File: src/rtl/wboled_pkg.sv
`default_nettype none
// +----------------------------------------------------------------------------+
// | Module   : wboled_pkg                                                      |
// | Purpose  : Shared constants, types and helpers for the FIFO-based OLED    |
// |            Wishbone controller: register map, serializer state encoding,  |
// |            queue entry width and STATUS bit positions.                    |
// | Revision : 1.0  initial release                                            |
// +----------------------------------------------------------------------------+
package wboled_pkg;

   // Register map (i_wb_addr)
   localparam logic [1:0] ADR_STATUS = 2'b00;
   localparam logic [1:0] ADR_CMD    = 2'b01;
   localparam logic [1:0] ADR_DATA   = 2'b10;
   localparam logic [1:0] ADR_PWR    = 2'b11;

   // Queue entry: {dcn, cnt[1:0], bytes[23:0]}
   localparam int ENTRY_W = 27;

   // STATUS register bit positions
   localparam int STAT_OVF      = 31;
   localparam int STAT_BUSY     = 30;
   localparam int STAT_EMPTY    = 29;
   localparam int STAT_FULL     = 28;
   localparam int STAT_FILL_LSB = 8;

   typedef enum logic [1:0] {
      S_IDLE  = 2'd0,
      S_LOAD  = 2'd1,
      S_SHIFT = 2'd2,
      S_GAP   = 2'd3
   } ser_state_t;

   // Number of bits to shift for an entry's byte-count field.
   function automatic logic [4:0] entry_nbits(input logic [1:0] cnt);
      case (cnt)
         2'd0:    return 5'd8;
         2'd1:    return 5'd16;
         default: return 5'd24;
      endcase
   endfunction

endpackage
`default_nettype wire

File: src/rtl/wboled_fifo_if.sv
`default_nettype none
// +----------------------------------------------------------------------------+
// | Module   : wboled_fifo_if                                                  |
// | Purpose  : Pipelined Wishbone bus bundle for the OLED FIFO controller.    |
// |            slave modport : the controller; master modport : the CPU/DMA.  |
// |   i_wb_cyc/stb/we, i_wb_addr[1:0], i_wb_data[31:0]  master -> slave       |
// |   o_wb_stall, o_wb_ack, o_wb_data[31:0]              slave  -> master      |
// | Revision : 1.0  initial release                                            |
// +----------------------------------------------------------------------------+
interface wboled_fifo_if;
   logic        i_wb_cyc;
   logic        i_wb_stb;
   logic        i_wb_we;
   logic [1:0]  i_wb_addr;
   logic [31:0] i_wb_data;
   logic        o_wb_stall;
   logic        o_wb_ack;
   logic [31:0] o_wb_data;

   modport slave (
      input  i_wb_cyc, i_wb_stb, i_wb_we, i_wb_addr, i_wb_data,
      output o_wb_stall, o_wb_ack, o_wb_data
   );

   modport master (
      output i_wb_cyc, i_wb_stb, i_wb_we, i_wb_addr, i_wb_data,
      input  o_wb_stall, o_wb_ack, o_wb_data
   );
endinterface
`default_nettype wire

File: src/rtl/oledspi_serializer.sv
`default_nettype none
// +----------------------------------------------------------------------------+
// | Module   : oledspi_serializer                                              |
// | Purpose  : Shifts one queued entry (1..3 bytes, MSB first) out over a     |
// |            write-only SPI link, then holds CS high for one bit period.    |
// | Ports    : i_clk, i_reset   clock / sync active-high reset               |
// |            i_stb             start request (only honoured while idle)     |
// |            i_entry[25:0]     {cnt[1:0], bytes[23:0]}, valid in LOAD       |
// |            o_busy            state != IDLE                                |
// |            o_sck/o_mosi/o_cs_n  SPI pins (sck idles high)                 |
// | Revision : 1.0  initial release                                            |
// +----------------------------------------------------------------------------+
module oledspi_serializer
   import wboled_pkg::*;
#(
   parameter int CBITS = 4
) (
   input  logic        i_clk,
   input  logic        i_reset,
   input  logic        i_stb,
   input  logic [25:0] i_entry,
   output logic        o_busy,
   output logic        o_sck,
   output logic        o_mosi,
   output logic        o_cs_n
);

   localparam logic [CBITS-1:0] c_div_max     = '1;
   localparam logic [CBITS-1:0] c_div_half_m1 = CBITS'(2**(CBITS-1) - 1);

   ser_state_t  r_state, w_state_next;
   logic [CBITS-1:0] r_div;
   logic [4:0]  r_bits_left;
   logic [23:0] r_sreg, w_load_sreg;
   logic        r_sck, r_mosi, r_cs_n;
   logic        w_bit_end;

   always_comb begin
      w_bit_end    = (r_div == c_div_max);
      w_state_next = r_state;
      case (r_state)
         S_IDLE:  if (i_stb) w_state_next = S_LOAD;
         S_LOAD:  w_state_next = S_SHIFT;
         S_SHIFT: if (w_bit_end && r_bits_left == 5'd1) w_state_next = S_GAP;
         S_GAP:   if (w_bit_end) w_state_next = S_IDLE;
         default: w_state_next = S_IDLE;
      endcase

      // Left-align the payload so the first bit to send is always bit 23.
      case (i_entry[25:24])
         2'd0:    w_load_sreg = {i_entry[7:0], 16'h0000};
         2'd1:    w_load_sreg = {i_entry[15:0], 8'h00};
         default: w_load_sreg = i_entry[23:0];
      endcase
   end

   always_ff @(posedge i_clk) begin
      if (i_reset) begin
         r_state     <= S_IDLE;
         r_div       <= '0;
         r_bits_left <= '0;
         r_sreg      <= '0;
         r_sck       <= 1'b1;
         r_mosi      <= 1'b0;
         r_cs_n      <= 1'b1;
      end else begin
         r_state <= w_state_next;
         case (r_state)
            S_LOAD: begin
               r_sreg      <= w_load_sreg;
               r_bits_left <= entry_nbits(i_entry[25:24]);
               r_div       <= '0;
               r_cs_n      <= 1'b0;
               r_sck       <= 1'b0;
               r_mosi      <= w_load_sreg[23];
            end
            S_SHIFT: begin
               r_div <= r_div + 1'b1;
               if (r_div == c_div_half_m1)
                  r_sck <= 1'b1;
               if (w_bit_end) begin
                  if (r_bits_left == 5'd1) begin
                     // Last bit: sck stays high into the gap.
                     r_cs_n <= 1'b1;
                  end else begin
                     r_sck       <= 1'b0;
                     r_sreg      <= {r_sreg[22:0], 1'b0};
                     r_mosi      <= r_sreg[22];
                     r_bits_left <= r_bits_left - 1'b1;
                  end
               end
            end
            S_GAP:   r_div <= r_div + 1'b1;
            default: begin end
         endcase
      end
   end

   assign o_busy = (r_state != S_IDLE);
   assign o_sck  = r_sck;
   assign o_mosi = r_mosi;
   assign o_cs_n = r_cs_n;

endmodule
`default_nettype wire

File: src/rtl/wboled_fifo.sv
`default_nettype none
// +----------------------------------------------------------------------------+
// | Module   : wboled_fifo                                                     |
// | Purpose  : Wishbone slave that queues OLED command/data entries in a FIFO |
// |            and streams them to an SSD1306-style display over SPI + D/Cn.  |
// | Ports    : i_clk, i_reset        clock / sync active-high reset           |
// |            wb (slave modport)    STATUS/CMD/DATA/PWR register bus         |
// |            o_sck, o_mosi, o_cs_n SPI pins                                 |
// |            o_dbit                D/Cn (1 = display data)                  |
// |            o_pwr[2:0]            {reset_n, vccen, pmoden}                 |
// |            o_int                 level interrupt: fill <= INT_LEVEL       |
// | Revision : 1.0  initial release                                            |
// +----------------------------------------------------------------------------+
module wboled_fifo
   import wboled_pkg::*;
#(
   parameter int CBITS     = 4,
   parameter int LGFIFO    = 4,
   parameter int INT_LEVEL = 2
) (
   input  logic          i_clk,
   input  logic          i_reset,
   wboled_fifo_if.slave  wb,
   output logic          o_sck,
   output logic          o_mosi,
   output logic          o_dbit,
   output logic          o_cs_n,
   output logic [2:0]    o_pwr,
   output logic          o_int
);

   localparam int              c_depth_i   = 2**LGFIFO;
   localparam logic [LGFIFO:0] c_depth     = (LGFIFO+1)'(c_depth_i);
   localparam logic [LGFIFO:0] c_int_level = (LGFIFO+1)'(INT_LEVEL);

   logic [ENTRY_W-1:0] r_mem [c_depth_i];
   logic [LGFIFO-1:0]  r_wr_ptr, r_rd_ptr;
   logic [LGFIFO:0]    r_fill;
   logic [25:0]        r_rd_entry;
   logic               r_ovf, r_ack, r_dbit;
   logic [2:0]         r_pwr;
   logic [31:0]        r_rdata, w_status, w_rdata;
   logic               w_stb, w_wr, w_push_req, w_push, w_pop;
   logic               w_empty, w_full, w_ser_busy, w_ovf_set, w_ovf_clr;
   logic [ENTRY_W-1:0] w_entry;
   logic               w_unused;

   assign w_stb      = wb.i_wb_cyc & wb.i_wb_stb;
   assign w_wr       = w_stb & wb.i_wb_we;
   assign w_push_req = w_wr & ((wb.i_wb_addr == ADR_CMD) | (wb.i_wb_addr == ADR_DATA));
   assign w_empty    = (r_fill == '0);
   assign w_full     = (r_fill == c_depth);
   assign w_pop      = !w_empty & !w_ser_busy;
   // A pop in the same cycle frees the slot, so a push into a full FIFO still lands.
   assign w_push     = w_push_req & (!w_full | w_pop);
   assign w_ovf_set  = w_push_req & w_full & !w_pop;
   assign w_ovf_clr  = w_wr & (wb.i_wb_addr == ADR_STATUS) & wb.i_wb_data[31];
   assign w_entry    = {wb.i_wb_addr == ADR_DATA, wb.i_wb_data[25:0]};
   assign w_unused   = &{1'b0, wb.i_wb_data[30:26]};

   // Storage and registered read port; no reset needed on the array.
   always_ff @(posedge i_clk) begin
      if (w_push)
         r_mem[r_wr_ptr] <= w_entry;
      if (w_pop)
         r_rd_entry <= r_mem[r_rd_ptr][25:0];
   end

   always_ff @(posedge i_clk) begin
      if (i_reset) begin
         r_wr_ptr <= '0;
         r_rd_ptr <= '0;
         r_fill   <= '0;
         r_ovf    <= 1'b0;
         r_ack    <= 1'b0;
         r_rdata  <= '0;
         r_pwr    <= '0;
         r_dbit   <= 1'b0;
      end else begin
         r_ack   <= w_stb;
         r_rdata <= (w_stb & !wb.i_wb_we) ? w_rdata : '0;
         if (w_push)
            r_wr_ptr <= r_wr_ptr + 1'b1;
         if (w_pop) begin
            r_rd_ptr <= r_rd_ptr + 1'b1;
            // D/Cn is set before chip select falls and held until the next pop.
            r_dbit   <= r_mem[r_rd_ptr][ENTRY_W-1];
         end
         case ({w_push, w_pop})
            2'b10:   r_fill <= r_fill + 1'b1;
            2'b01:   r_fill <= r_fill - 1'b1;
            default: begin end
         endcase
         // Setting has priority over a simultaneous clear.
         if (w_ovf_set)
            r_ovf <= 1'b1;
         else if (w_ovf_clr)
            r_ovf <= 1'b0;
         if (w_wr && wb.i_wb_addr == ADR_PWR)
            r_pwr <= (r_pwr & ~wb.i_wb_data[18:16]) | (wb.i_wb_data[2:0] & wb.i_wb_data[18:16]);
      end
   end

   always_comb begin
      w_status                             = '0;
      w_status[STAT_OVF]                   = r_ovf;
      w_status[STAT_BUSY]                  = w_ser_busy;
      w_status[STAT_EMPTY]                 = w_empty;
      w_status[STAT_FULL]                  = w_full;
      w_status[STAT_FILL_LSB +: LGFIFO+1]  = r_fill;
      w_status[2:0]                        = r_pwr;
      w_rdata = '0;
      case (wb.i_wb_addr)
         ADR_STATUS: w_rdata = w_status;
         ADR_PWR:    w_rdata = {29'h0, r_pwr};
         default:    w_rdata = '0;
      endcase
   end

   oledspi_serializer #(
      .CBITS (CBITS)
   ) u_ser (
      .i_clk   (i_clk),
      .i_reset (i_reset),
      .i_stb   (w_pop),
      .i_entry (r_rd_entry),
      .o_busy  (w_ser_busy),
      .o_sck   (o_sck),
      .o_mosi  (o_mosi),
      .o_cs_n  (o_cs_n)
   );

   assign wb.o_wb_stall = 1'b0;
   assign wb.o_wb_ack   = r_ack;
   assign wb.o_wb_data  = r_rdata;
   assign o_dbit        = r_dbit;
   assign o_pwr         = r_pwr;
   assign o_int         = (r_fill <= c_int_level);

endmodule
`default_nettype wire
File: src/flat_wrapper.sv
// flat-port wrapper written by rule: the top's interface ports become plain ports
module wboled_fifo_flat import wboled_pkg::*;
#(
   parameter int CBITS     = 4,
   parameter int LGFIFO    = 4,
   parameter int INT_LEVEL = 2
)
  (i_clk, i_reset, o_sck, o_mosi, o_dbit, o_cs_n, o_pwr, o_int, wb_i_wb_cyc, wb_i_wb_stb, wb_i_wb_we, wb_i_wb_addr, wb_i_wb_data, wb_o_wb_stall, wb_o_wb_ack, wb_o_wb_data);
  wboled_fifo_if wb_i ();
  input  logic i_clk;
  input  logic i_reset;
  output logic o_sck;
  output logic o_mosi;
  output logic o_dbit;
  output logic o_cs_n;
  output logic [2:0] o_pwr;
  output logic o_int;
  input wire logic [$bits(wb_i.i_wb_cyc)-1:0] wb_i_wb_cyc;
  input wire logic [$bits(wb_i.i_wb_stb)-1:0] wb_i_wb_stb;
  input wire logic [$bits(wb_i.i_wb_we)-1:0] wb_i_wb_we;
  input wire logic [$bits(wb_i.i_wb_addr)-1:0] wb_i_wb_addr;
  input wire logic [$bits(wb_i.i_wb_data)-1:0] wb_i_wb_data;
  output wire logic [$bits(wb_i.o_wb_stall)-1:0] wb_o_wb_stall;
  output wire logic [$bits(wb_i.o_wb_ack)-1:0] wb_o_wb_ack;
  output wire logic [$bits(wb_i.o_wb_data)-1:0] wb_o_wb_data;
  assign wb_i.i_wb_cyc = wb_i_wb_cyc;
  assign wb_i.i_wb_stb = wb_i_wb_stb;
  assign wb_i.i_wb_we = wb_i_wb_we;
  assign wb_i.i_wb_addr = wb_i_wb_addr;
  assign wb_i.i_wb_data = wb_i_wb_data;
  assign wb_o_wb_stall = wb_i.o_wb_stall;
  assign wb_o_wb_ack = wb_i.o_wb_ack;
  assign wb_o_wb_data = wb_i.o_wb_data;
  wboled_fifo #(.CBITS(CBITS), .LGFIFO(LGFIFO), .INT_LEVEL(INT_LEVEL)) u_core (.i_clk(i_clk), .i_reset(i_reset), .wb(wb_i), .o_sck(o_sck), .o_mosi(o_mosi), .o_dbit(o_dbit), .o_cs_n(o_cs_n), .o_pwr(o_pwr), .o_int(o_int));
endmodule
File: config.mk
export PLATFORM = ihp-sg13g2
export DESIGN_NAME = wboled_fifo_flat
export DESIGN_NICKNAME = d
export VERILOG_FILES = /design/src/rtl/wboled_pkg.sv /design/src/rtl/wboled_fifo_if.sv /design/src/rtl/oledspi_serializer.sv /design/src/rtl/wboled_fifo.sv /design/src/flat_wrapper.sv
export SDC_FILE = /design/constraint.sdc
export NUM_CORES = 1
export LEC_CHECK = 0
export ABC_AREA = 1
export BUFFER_PORTS_ARGS = -buffer_cell sg13g2_buf_2
export CORE_MARGIN = 20
export CORE_UTILIZATION = 65
export CTS_CLUSTER_DIAMETER = 200
export DETAILED_ROUTE_END_ITERATION = 16
export PLACE_DENSITY = 0.86
export RECOVER_POWER = 25
export SLEW_MARGIN = 20
export SYNTH_ARGS = -nofsm -noshare
export SYNTH_HDL_FRONTEND = slang
export SYNTH_SLANG_ARGS = --single-unit
File: constraint.sdc
create_clock -name i_clk -period 2.3 [get_ports i_clk]
set_input_delay 0.69 -clock i_clk [delete_from_list [all_inputs] [get_ports i_clk]]
set_output_delay 0.69 -clock i_clk [all_outputs]
set_load 0.1 [all_outputs]
==> results.py, run 1 <==
metrics = {
    "logic_synthesis": {
        "synth.top_cell.area_share": 0.535,
        "synth_xor_area_frac": 0.00120,
        "synth-seq-cells": 530,
        "netlist.top_cell.by_area": "sg13g2_dfrbpq_1",
        "synthesized_area_fraction_occupied_by_ao_oa_aoi_and_oai_cells": 0.199,
        "ys_dominant_reg_cell": "sg13g2_dfrbpq_1",
        "synth_seq_area_share": 0.535,
        "synth_simple_gate_area_share": 0.133,
        "yosys-mux-area-fraction": 0.00112,
        "netlist-cell-type-count": 35,
        "largest_family_of_logic_cells_by_synthesized_area": "compound AO/OA/AOI/OAI gates",
        "syn_area_per_cell_um2": 16.8,
        "yosysWarningCount": 1,
        "cells_after_synthesis": 2888,
        "mappedNetlistArea_um2": 48600,
        "leading_post_synthesis_cells_by_cell_area": "sg13g2_dfrbpq_1 53%, sg13g2_o21ai_1 13%, sg13g2_nand2_1 7.5%",
    },
    "die": {
        "die-height_um": 313,
        "floorplan.die_area_um2": 98200,
        "chipWidth_um": 313,
        "placement_rows": 71,
        "design.core.area_um2": 73300,
        "io-pin-count": 81,
        "initial_core_util": 0.662,
        "tapcell.inserted": 0,
    },
    "global_route": {
        "antenna_found_initial": 0,
        "grt_start_max_net_pins": 17,
        "globalRoute.totalOverflow": 0,
        "via_count_of_the_first_global_routing_pass": 22100,
        "global_route.usage.total": 0.133,
        "grt_first_pass_wirelength_um": 156000,
    },
    "setup_path": {
        "worstPathCellList": "buf_2 -> nand2_1 -> nor2_1 -> nand2_2 -> inv_1 -> nand2_1 -> nor3_2 -> nand2_1 -> buf_8 -> buf_1 -> o21ai_1",
        "worst_setup_path_start_kind": "primary input",
        "slowest_delay_ns": 0.28,
        "critical-path-slowest-cell": "sg13g2_nand2_1",
        "timing.critical_path.arrival_ns": 2.33,
        "rr_worst_depth": 10,
        "end_kind": "flop",
        "critPathBufInv": 4,
        "worst-r2r-setup-slack_ns": 0.35,
        "critical-path-top-cell-by-count": "sg13g2_nand2_1",
        "worst-endpoint-required_ns": 2.57,
        "critical_path.max_fanout": 8,
        "criticalPathCategory": "primary input to flop",
        "path_delay_family": "simple AND/OR/NAND/NOR gates",
        "r2r-end": "u_core.r_rd_entry[16]",
    },
    "routing": {
        "wl_metal4_um": 8560,
        "initialDrtViolationCount": 1660,
        "detail_route.drc_violations": 0,
        "avg_vias_per_cell": 6.22,
        "wl_metal2_um": 50300,
        "drt_pre_antenna_iters": 5,
        "antenna_violating_nets_post_route": 0,
        "wl_um": 101000,
        "route.vias.total": 23100,
        "routed_wire_length_per_instance_um": 27.3,
        "metal3WireLength_um": 42400,
    },
    "sta": {
        "slew-limit-headroom": 0.804,
        "finalSetupViolations": 0,
        "timing_hold_violations_final": 0,
        "rsz0062_at_grt": "no",
        "final.min_clock_period_ns": 2.07,
        "slew_violations": 0,
        "post-route-period-util": 0.899,
        "setup-tns-final_ns": 0,
        "finalClockSkew_ns": 0.0298,
        "fmax_ghz": 0.484,
        "worst-slew-pin-transition_ns": 0.492,
        "drv_fanout": 1,
        "finalHoldWorstSlack_ns": 0.273,
    },
    "cts": {
        "worst_setup_hold_path_clk_slew_ns": 0.02,
        "postCtsSetupRepairBufs": 0,
        "cts_tree": "built",
        "cts_buffers": 84,
        "h-tree-depth": 4,
        "post_cts_hold_buffer_count": 0,
        "root_buffer": "sg13g2_buf_8",
        "worstSkewPairLatency_ns": 0.43,
        "clock_tree_sinks": 530,
        "cts.path.max_buffers": 3,
        "cts_resized": 0,
    },
    "final_layout": {
        "core_util_final": 0.755,
        "design.final.nets": 3735,
        "mostFrequentLayoutCell": "sg13g2_o21ai_1",
        "layout-drive-gt1-share": 0.0631,
        "filler_cell_count": 2864,
        "most-common-layout-cells": "687 x sg13g2_o21ai_1, 530 x sg13g2_dfrbpq_1, 530 x sg13g2_tiehi",
        "number_of_antenna_diodes": 0,
        "area_growth_pct": 14.0,
    },
    "power": {
        "power.ir.vdd_worst_mv": 10.8,
        "leakage_power_total_nw": 1510,
        "fin_total_pwr_mw": 26.7,
        "power_per_cell_area_nw_per_um2": 482,
    },
    "min_path": {
        "worstHoldPathCells": 1,
        "min-delay-path-class": "flop to flop",
        "worst_hold_path.endpoint": "u_core.wb.o_wb_data[31]",
        "hold_startpoint": "u_core.r_ovf",
    },
    "job": {
        "max_cap_violations": 0,
    },
    "placement": {
        "dp_hpwl_um": 73000,
        "place.gp.congestion": 0.515,
        "portBuffers": 54,
    },
    "outcome": {
        "violations": "fanout limit",
        "run_status": "complete, but fails checks",
    },
}
cell usage after synthesis, types with 38 or more instances:
master,number
sg13g2_nand3_1,69
sg13g2_nand2_2,38
sg13g2_a21oi_1,281
sg13g2_buf_1,126
sg13g2_nor2_1,93
sg13g2_inv_1,210
sg13g2_dfrbpq_1,530
sg13g2_o21ai_1,687
sg13g2_buf_16,60
sg13g2_nand2_1,499
sg13g2_buf_8,38
sg13g2_a22oi_1,39
report_power, final:
group / internal [mW] / switching, mW / total, mW
Combinational: 1.17 / 2.66 / 3.83
Clock: 6.15 / 2.88 / 9.03
Sequential: 13.4 / 0.383 / 13.8
final cells by class:
type,instances,area (um2),area share
multi-input combinational,1860,16200,0.292
timing repair buffer,449,3580,0.0647
clock buffer,98,4420,0.0799
sequential,530,26000,0.469
inverter,220,1220,0.0220
tie,551,4000,0.0722
stage by stage:
step	setup WS [ns]	area, um2	instances
after floorplan	0.587	52500	3437
after global placement	0.142	51200	3610
after detailed placement	0.0518	51200	3610
after CTS	0.319	55600	3708
after global routing	0.0958	55400	3708
final	0.233	55400	3708
registers in the layout, summed over array words and instances (netlist names), named ones only:
name,count
u_core.r_mem,432
u_core.o_pwr,3
u_core.r_fill,5
u_core.r_ovf,1
u_core.u_ser.r_div,4
u_core.u_ser.r_sreg,23
u_core.u_ser.o_sck,1
u_core.wb.o_wb_data,12
u_core.o_dbit,1
u_core.u_ser.o_cs_n,1
u_core.u_ser.o_mosi,1
u_core.r_rd_ptr,4
u_core.u_ser.r_state,2
u_core.wb.o_wb_ack,1
u_core.r_wr_ptr,4
u_core.r_rd_entry,26
u_core.u_ser.r_bits_left,5
worst max path at each step:
stage                    startpoint  slack (ns)  cells after the start               endpoint
floorplan               wb_i_wb_stb        0.59                     11   u_core.r_mem[15][26]
global placement    wb_i_wb_addr[1]        0.14                     10   u_core.r_mem[12][11]
detailed placement      wb_i_wb_stb        0.05                     11   u_core.r_mem[10][11]
CTS                            flop        0.32                     10  u_core.r_rd_entry[16]
global route            wb_i_wb_stb         0.1                     11    u_core.r_mem[12][7]
finish                  wb_i_wb_stb        0.23                     11   u_core.r_mem[15][14]
metal layers:
layer / GRT usage / up-vias / share of wire
Metal1: - / 11100 / -
Metal2: 0.343 / 10700 / 0.50
Metal3: 0.197 / 1300 / 0.42
Metal4: 0.00747 / 14 / 0.084
Metal5: 0 / - / 0.0010
kinds of logic after synthesis:
group	Yosys count
xor+xnor	4
buf+inv	496
flops	530
simple gates	810
mux	3
other cells	2
compound gates	1043
Note: power is estimated with default switching activity, not from simulation.
==> run 2: changes to the inputs <==
- CORE_MARGIN: 20 -> default
==> run 2 against run 1 <==
The run still ends with fanout limit unresolved. Sequential share of layout area hardly changed. Register-to-register slack lost 0.03 ns. Core utilization is 0.13 points higher. Clock-buffer cell count stayed put. Design area about the same. Global-route usage increased by 1.2 points. Largest cell class unchanged. Highest routed layer unchanged.
==> results.py, run 2 (synthesized netlist as in run 1, its figures left out) <==
metrics = {
    "outcome": {
        "run_status": "complete, but fails checks",
        "violations": "fanout limit",
    },
    "setup_path": {
        "worst-r2r-setup-slack_ns": 0.32,
        "path_delay_family": "simple AND/OR/NAND/NOR gates",
        "slowest_delay_ns": 0.24,
        "worst-endpoint-required_ns": 2.58,
        "worst_path_depth": 11,
        "critical-path-slowest-cell": "sg13g2_nand2_1",
        "r2r-end": "u_core.r_rd_entry[14]",
        "rr_worst_depth": 9,
        "worstPathCellList": "buf_1 -> nand2_1 -> nor2_1 -> nand2_1 -> inv_1 -> nand2_1 -> nor3_2 -> nand2_2 -> buf_1 -> buf_1 -> o21ai_1",
        "timing.critical_path.arrival_ns": 2.39,
        "critical_path.max_fanout": 8,
        "setup.worst_path.end": "u_core.r_mem[1][6]",
        "worst_setup_path_startpoint": "wb_i_wb_cyc",
        "worst_setup_path_start_kind": "primary input",
        "criticalPathCategory": "primary input to flop",
        "critPathBufInv": 4,
        "end_kind": "flop",
    },
    "routing": {
        "routed_wire_length_per_instance_um": 28.7,
        "wl_um": 106000,
        "wl_metal4_um": 11100,
        "initialDrtViolationCount": 2210,
        "drt_pre_antenna_iters": 5,
        "metal3WireLength_um": 43700,
        "detail_route.drc_violations": 0,
        "wl_metal2_um": 51400,
        "avg_vias_per_cell": 6.35,
        "route.vias.total": 23500,
        "antenna_violating_nets_post_route": 0,
    },
    "final_layout": {
        "largest-register": "u_core.r_mem",
        "stdcell_area_um2": 55400,
        "largest_reg_flops": 432,
        "design.final.nets": 3731,
        "most-common-layout-cells": "687 x sg13g2_o21ai_1, 530 x sg13g2_dfrbpq_1, 530 x sg13g2_tiehi",
        "area_growth_pct": 14.0,
        "mostFrequentLayoutCell": "sg13g2_o21ai_1",
        "number_of_antenna_diodes": 0,
        "largest_registers": "u_core.r_mem x432, u_core.r_rd_entry x26, u_core.u_ser.r_sreg x23",
        "core_util_final": 0.757,
        "layout-drive-gt1-share": 0.0624,
    },
    "cts": {
        "cts.path.max_buffers": 3,
        "h-tree-depth": 4,
        "cts_buffers": 84,
        "post_cts_hold_buffer_count": 0,
        "postCtsSetupRepairBufs": 0,
        "worstSkewPairLatency_ns": 0.43,
        "worst_setup_hold_path_clk_slew_ns": 0.02,
        "clock_tree_sinks": 530,
        "cts_tree": "built",
        "cts_resized": 0,
        "root_buffer": "sg13g2_buf_8",
    },
    "placement": {
        "portBuffers": 54,
        "dp_hpwl_um": 73600,
        "preCtsSetupSlack_ns": 0.0917,
        "placed_cell_area_um2": 51100,
        "place.gp.congestion": 0.472,
    },
    "power": {
        "power_per_cell_area_nw_per_um2": 484,
        "fin_total_pwr_mw": 26.8,
        "power.ir.vdd_worst_mv": 24.0,
        "leakage_power_total_nw": 1500,
    },
    "die": {
        "floorplan.die_area_um2": 95100,
        "tapcell.inserted": 0,
        "initial_core_util": 0.664,
        "design.core.area_um2": 73200,
        "chipWidth_um": 308,
        "die-height_um": 308,
        "io-pin-count": 81,
        "placement_rows": 71,
    },
    "global_route": {
        "grt_first_pass_wirelength_um": 162000,
        "global_route.usage.total": 0.144,
        "via_count_of_the_first_global_routing_pass": 22600,
        "globalRoute.totalOverflow": 0,
        "grt_start_max_net_pins": 17,
        "antenna_found_initial": 0,
    },
    "sta": {
        "drv_fanout": 1,
        "rsz0062_at_grt": "no",
        "final.min_clock_period_ns": 2.11,
        "fmax_ghz": 0.473,
        "setup-tns-final_ns": 0,
        "finalSetupViolations": 0,
        "final_critical_path_setup_slack_ns": 0.188,
        "worst-slew-pin-transition_ns": 0.494,
        "slew-limit-headroom": 0.803,
        "timing_hold_violations_final": 0,
        "slew_violations": 0,
        "post-route-period-util": 0.918,
        "finalClockSkew_ns": 0.0166,
    },
    "job": {
        "max_cap_violations": 0,
    },
    "min_path": {
        "min-delay-path-class": "flop to flop",
        "hold_startpoint": "u_core.r_ovf",
    },
}
==> run 2: changes by cell type in the layout (fill, tap and decap cells not counted), sizes merged <==
cell,delta
buf,-4
==> run 2: cell type report <==
cell class	count	area, um2
Clock buffer	98	4420
Fill cell	2915	17800
Inverter	220	1220
Multi-Input combinational cell	1860	16200
Sequential cell	530	26000
Tie cell	551	4000
Timing Repair Buffer	445	3560
==> run 2: how the worst min path moves through the flow <==
stage,slack (ns),depth (start not counted),to
2_1_floorplan,0.26,1,u_core.wb.o_wb_data[31]
3_3_place_gp,0.26,1,u_core.wb.o_wb_data[31]
3_5_place_dp,0.26,1,u_core.wb.o_wb_data[31]
4_1_cts,0.27,1,u_core.wb.o_wb_data[31]
5_1_grt,0.28,1,u_core.wb.o_wb_data[31]
6_report,0.27,1,u_core.wb.o_wb_data[31]
==> run 2: report_power, final <==
part           internal (mW)  total [mW]  switching, mW
combinational           1.16        3.91           2.76
sequential              13.4        13.8          0.368
clock                   6.15        9.11           2.96
==> run 2: routing by layer <==
metal | track usage | vias to the layer above | part of all wire
Metal5 | 0 | - | 0.0014
Metal4 | 0.0196 | 22 | 0.10
Metal3 | 0.214 | 1633 | 0.41
Metal2 | 0.360 | 10800 | 0.48
Metal1 | - | 11100 | -
==> run 2: worst reg2reg max path, delay by kind of cell (launching register included) <==
kind	cells	stage delay (ns)
buffers and inverters	3	0.70
and+or+nand+nor	3	0.46
AOI/OAI and AO/OA	3	0.34
DFF	1	0.34
==> run 2: stage by stage <==
stage,std cells,hold WS (ns)
global route,3704,0.277
global placement,3606,0.264
detailed placement,3606,0.262
CTS,3704,0.268
floorplan,3437,0.257
finish,3704,0.266
==> run 3: changes to the inputs <==
- CORE_UTILIZATION: 65 -> 55
- PLACE_DENSITY: 0.86 -> 0.78
==> run 3 against run 2 <==
The flow still finishes with violations (fanout limit). Sequential power about the same. Global-route usage is 3.4 points lower. Maximum frequency grew 0.41%. Total power shrank 0.77%. Via count shrank 8.2%. Design area about the same. Final cell count down 0.24%. Clock skew fell by 0.011 ns. Routed wire length down 10%. Highest routed layer unchanged.
==> results.py, run 3 (synthesized netlist as in run 1, its figures left out) <==
metrics = {
    "final_layout": {
        "area_growth_pct": 13.9,
        "area.sequential_um2": 26000,
        "design.final.nets": 3722,
        "core_util_final": 0.632,
        "mostFrequentLayoutCell": "sg13g2_o21ai_1",
        "fin_cells": 3695,
        "largest_reg_flops": 432,
        "multiInputGateArea_um2": 16200,
        "most-common-layout-cells": "687 x sg13g2_o21ai_1, 530 x sg13g2_dfrbpq_1, 530 x sg13g2_tiehi",
        "number_of_antenna_diodes": 0,
        "largest-register": "u_core.r_mem",
        "filler_cell_count": 4396,
        "largest_registers": "u_core.r_mem x432, u_core.r_rd_entry x26, u_core.u_ser.r_sreg x23",
        "layout-drive-gt1-share": 0.0641,
        "stdcell_area_um2": 55300,
    },
    "placement": {
        "preCtsSetupSlack_ns": 0.118,
        "portBuffers": 54,
        "place.gp.congestion": 0.487,
        "dp_hpwl_um": 70900,
        "placed_cell_area_um2": 51100,
        "place.detailed.instances": 3597,
    },
    "setup_path": {
        "worst-r2r-setup-slack_ns": 0.40,
        "worst_setup_path_start_kind": "primary input",
        "criticalPathCategory": "primary input to flop",
        "end_kind": "flop",
        "worstPathCellList": "buf_2 -> nand2_1 -> nor2_1 -> nand2_1 -> inv_1 -> nand2_2 -> nor3_1 -> nand2_2 -> buf_4 -> buf_1 -> o21ai_1",
        "timing.critical_path.arrival_ns": 2.29,
        "worst-endpoint-required_ns": 2.49,
        "critical_path.max_fanout": 8,
        "reg2reg_from": "u_core.r_fill[0]",
        "rr_worst_depth": 9,
        "slowest_delay_ns": 0.38,
        "r2r-end": "u_core.r_rd_entry[0]",
        "critical-path-slowest-cell": "sg13g2_nor3_1",
    },
    "cts": {
        "cts_tree": "built",
        "clock_tree_sinks": 530,
        "postCtsSetupRepairBufs": 0,
        "h-tree-depth": 4,
        "root_buffer": "sg13g2_buf_16",
        "cts.path.max_buffers": 3,
        "worst_setup_hold_path_clk_slew_ns": 0.02,
        "cts_buffers": 84,
        "worstSkewPairLatency_ns": 0.33,
        "post_cts_hold_buffer_count": 0,
        "cts_resized": 0,
    },
    "sta": {
        "worst-slew-pin-transition_ns": 0.442,
        "slew_violations": 0,
        "drv_fanout": 1,
        "final_critical_path_setup_slack_ns": 0.197,
        "rsz0062_at_grt": "no",
        "finalHoldWorstSlack_ns": 0.281,
        "timing_hold_violations_final": 0,
        "fmax_ghz": 0.475,
        "setup-tns-final_ns": 0,
        "finalClockSkew_ns": 0.00603,
        "slew-limit-headroom": 0.824,
        "finalSetupViolations": 0,
        "post-route-period-util": 0.914,
        "final.min_clock_period_ns": 2.10,
    },
    "global_route": {
        "globalRoute.totalOverflow": 0,
        "global_route.usage.total": 0.111,
        "grt_start_max_net_pins": 17,
        "antenna_found_initial": 0,
        "grt_first_pass_wirelength_um": 146000,
        "via_count_of_the_first_global_routing_pass": 21000,
    },
    "routing": {
        "antenna_violating_nets_post_route": 0,
        "detail_route.drc_violations": 0,
        "avg_vias_per_cell": 5.85,
        "initialDrtViolationCount": 1336,
        "route.vias.total": 21600,
        "wl_um": 95700,
        "drt_pre_antenna_iters": 5,
        "routed_wire_length_per_instance_um": 25.9,
    },
    "min_path": {
        "min-delay-path-class": "flop to flop",
        "hold_startpoint": "u_core.r_ovf",
        "worst_hold_path.endpoint": "u_core.wb.o_wb_data[31]",
        "worstHoldPathCells": 1,
    },
    "outcome": {
        "violations": "fanout limit",
        "run_status": "complete, but fails checks",
    },
    "power": {
        "power.ir.vdd_worst_mv": 6.65,
        "fin_total_pwr_mw": 26.6,
        "leakage_power_total_nw": 2320,
        "power_per_cell_area_nw_per_um2": 481,
    },
    "die": {
        "tapcell.inserted": 0,
        "initial_core_util": 0.555,
        "io-pin-count": 81,
        "chipWidth_um": 332,
        "die-height_um": 332,
        "placement_rows": 78,
        "floorplan.die_area_um2": 110000,
        "design.core.area_um2": 87500,
    },
    "job": {
        "max_cap_violations": 0,
    },
}
run 3: cell count changes in the layout (fill, tap and decap cells not counted), moves of 3 or more:
cell / change
sg13g2_buf_1: -14
sg13g2_buf_2: +8
sg13g2_buf_4: -4
sg13g2_nand2_1: -3
sg13g2_nand2_2: +3
sg13g2_nor3_1: +3
sg13g2_nor3_2: -3
run 3: worst max path at each step:
stage | startpoint | end | depth (start not counted)
2_1_floorplan | wb_i_wb_stb | u_core.r_mem[15][26] | 11
3_3_place_gp | wb_i_wb_addr[1] | u_core.r_mem[6][15] | 10
3_5_place_dp | wb_i_wb_addr[1] | u_core.r_mem[11][20] | 10
4_1_cts | flop | u_core.r_rd_entry[11] | 10
5_1_grt | wb_i_wb_stb | u_core.r_mem[6][15] | 11
6_report | wb_i_wb_stb | u_core.r_mem[13][25] | 11
run 3: area by class of cell:
type	count	share of cell area
timing repair buffer	436	0.0633
clock buffer	98	0.0804
tie	551	0.0723
multi-input combinational	1860	0.293
inverter	220	0.0221
sequential	530	0.469
run 3: report_power, final:
part           internal [mW]  switching (mW)
logic                   1.17            2.58
registers               13.4           0.366
clock network           6.18            2.89
total                   20.8            5.84
run 3: routing by layer:
| layer | wire, um | share of wire | global-route usage | vias to the layer above |
|---|---|---|---|---|
| Metal2 | 47700 | 0.50 | 0.265 | 9775 |
| Metal1 | - | - | - | 11100 |
| Metal5 | 28 | 0.00029 | 0 | - |
| Metal3 | 42700 | 0.45 | 0.180 | 737 |
| Metal4 | 5300 | 0.055 | 0.00739 | 4 |
run 3: critical path, delay by kind of cell:
kind	cells	cell delay [ns]
and+or+nand+nor	6	1.03
AOI/OAI and AO/OA	1	0.12
buffers and inverters	4	0.44
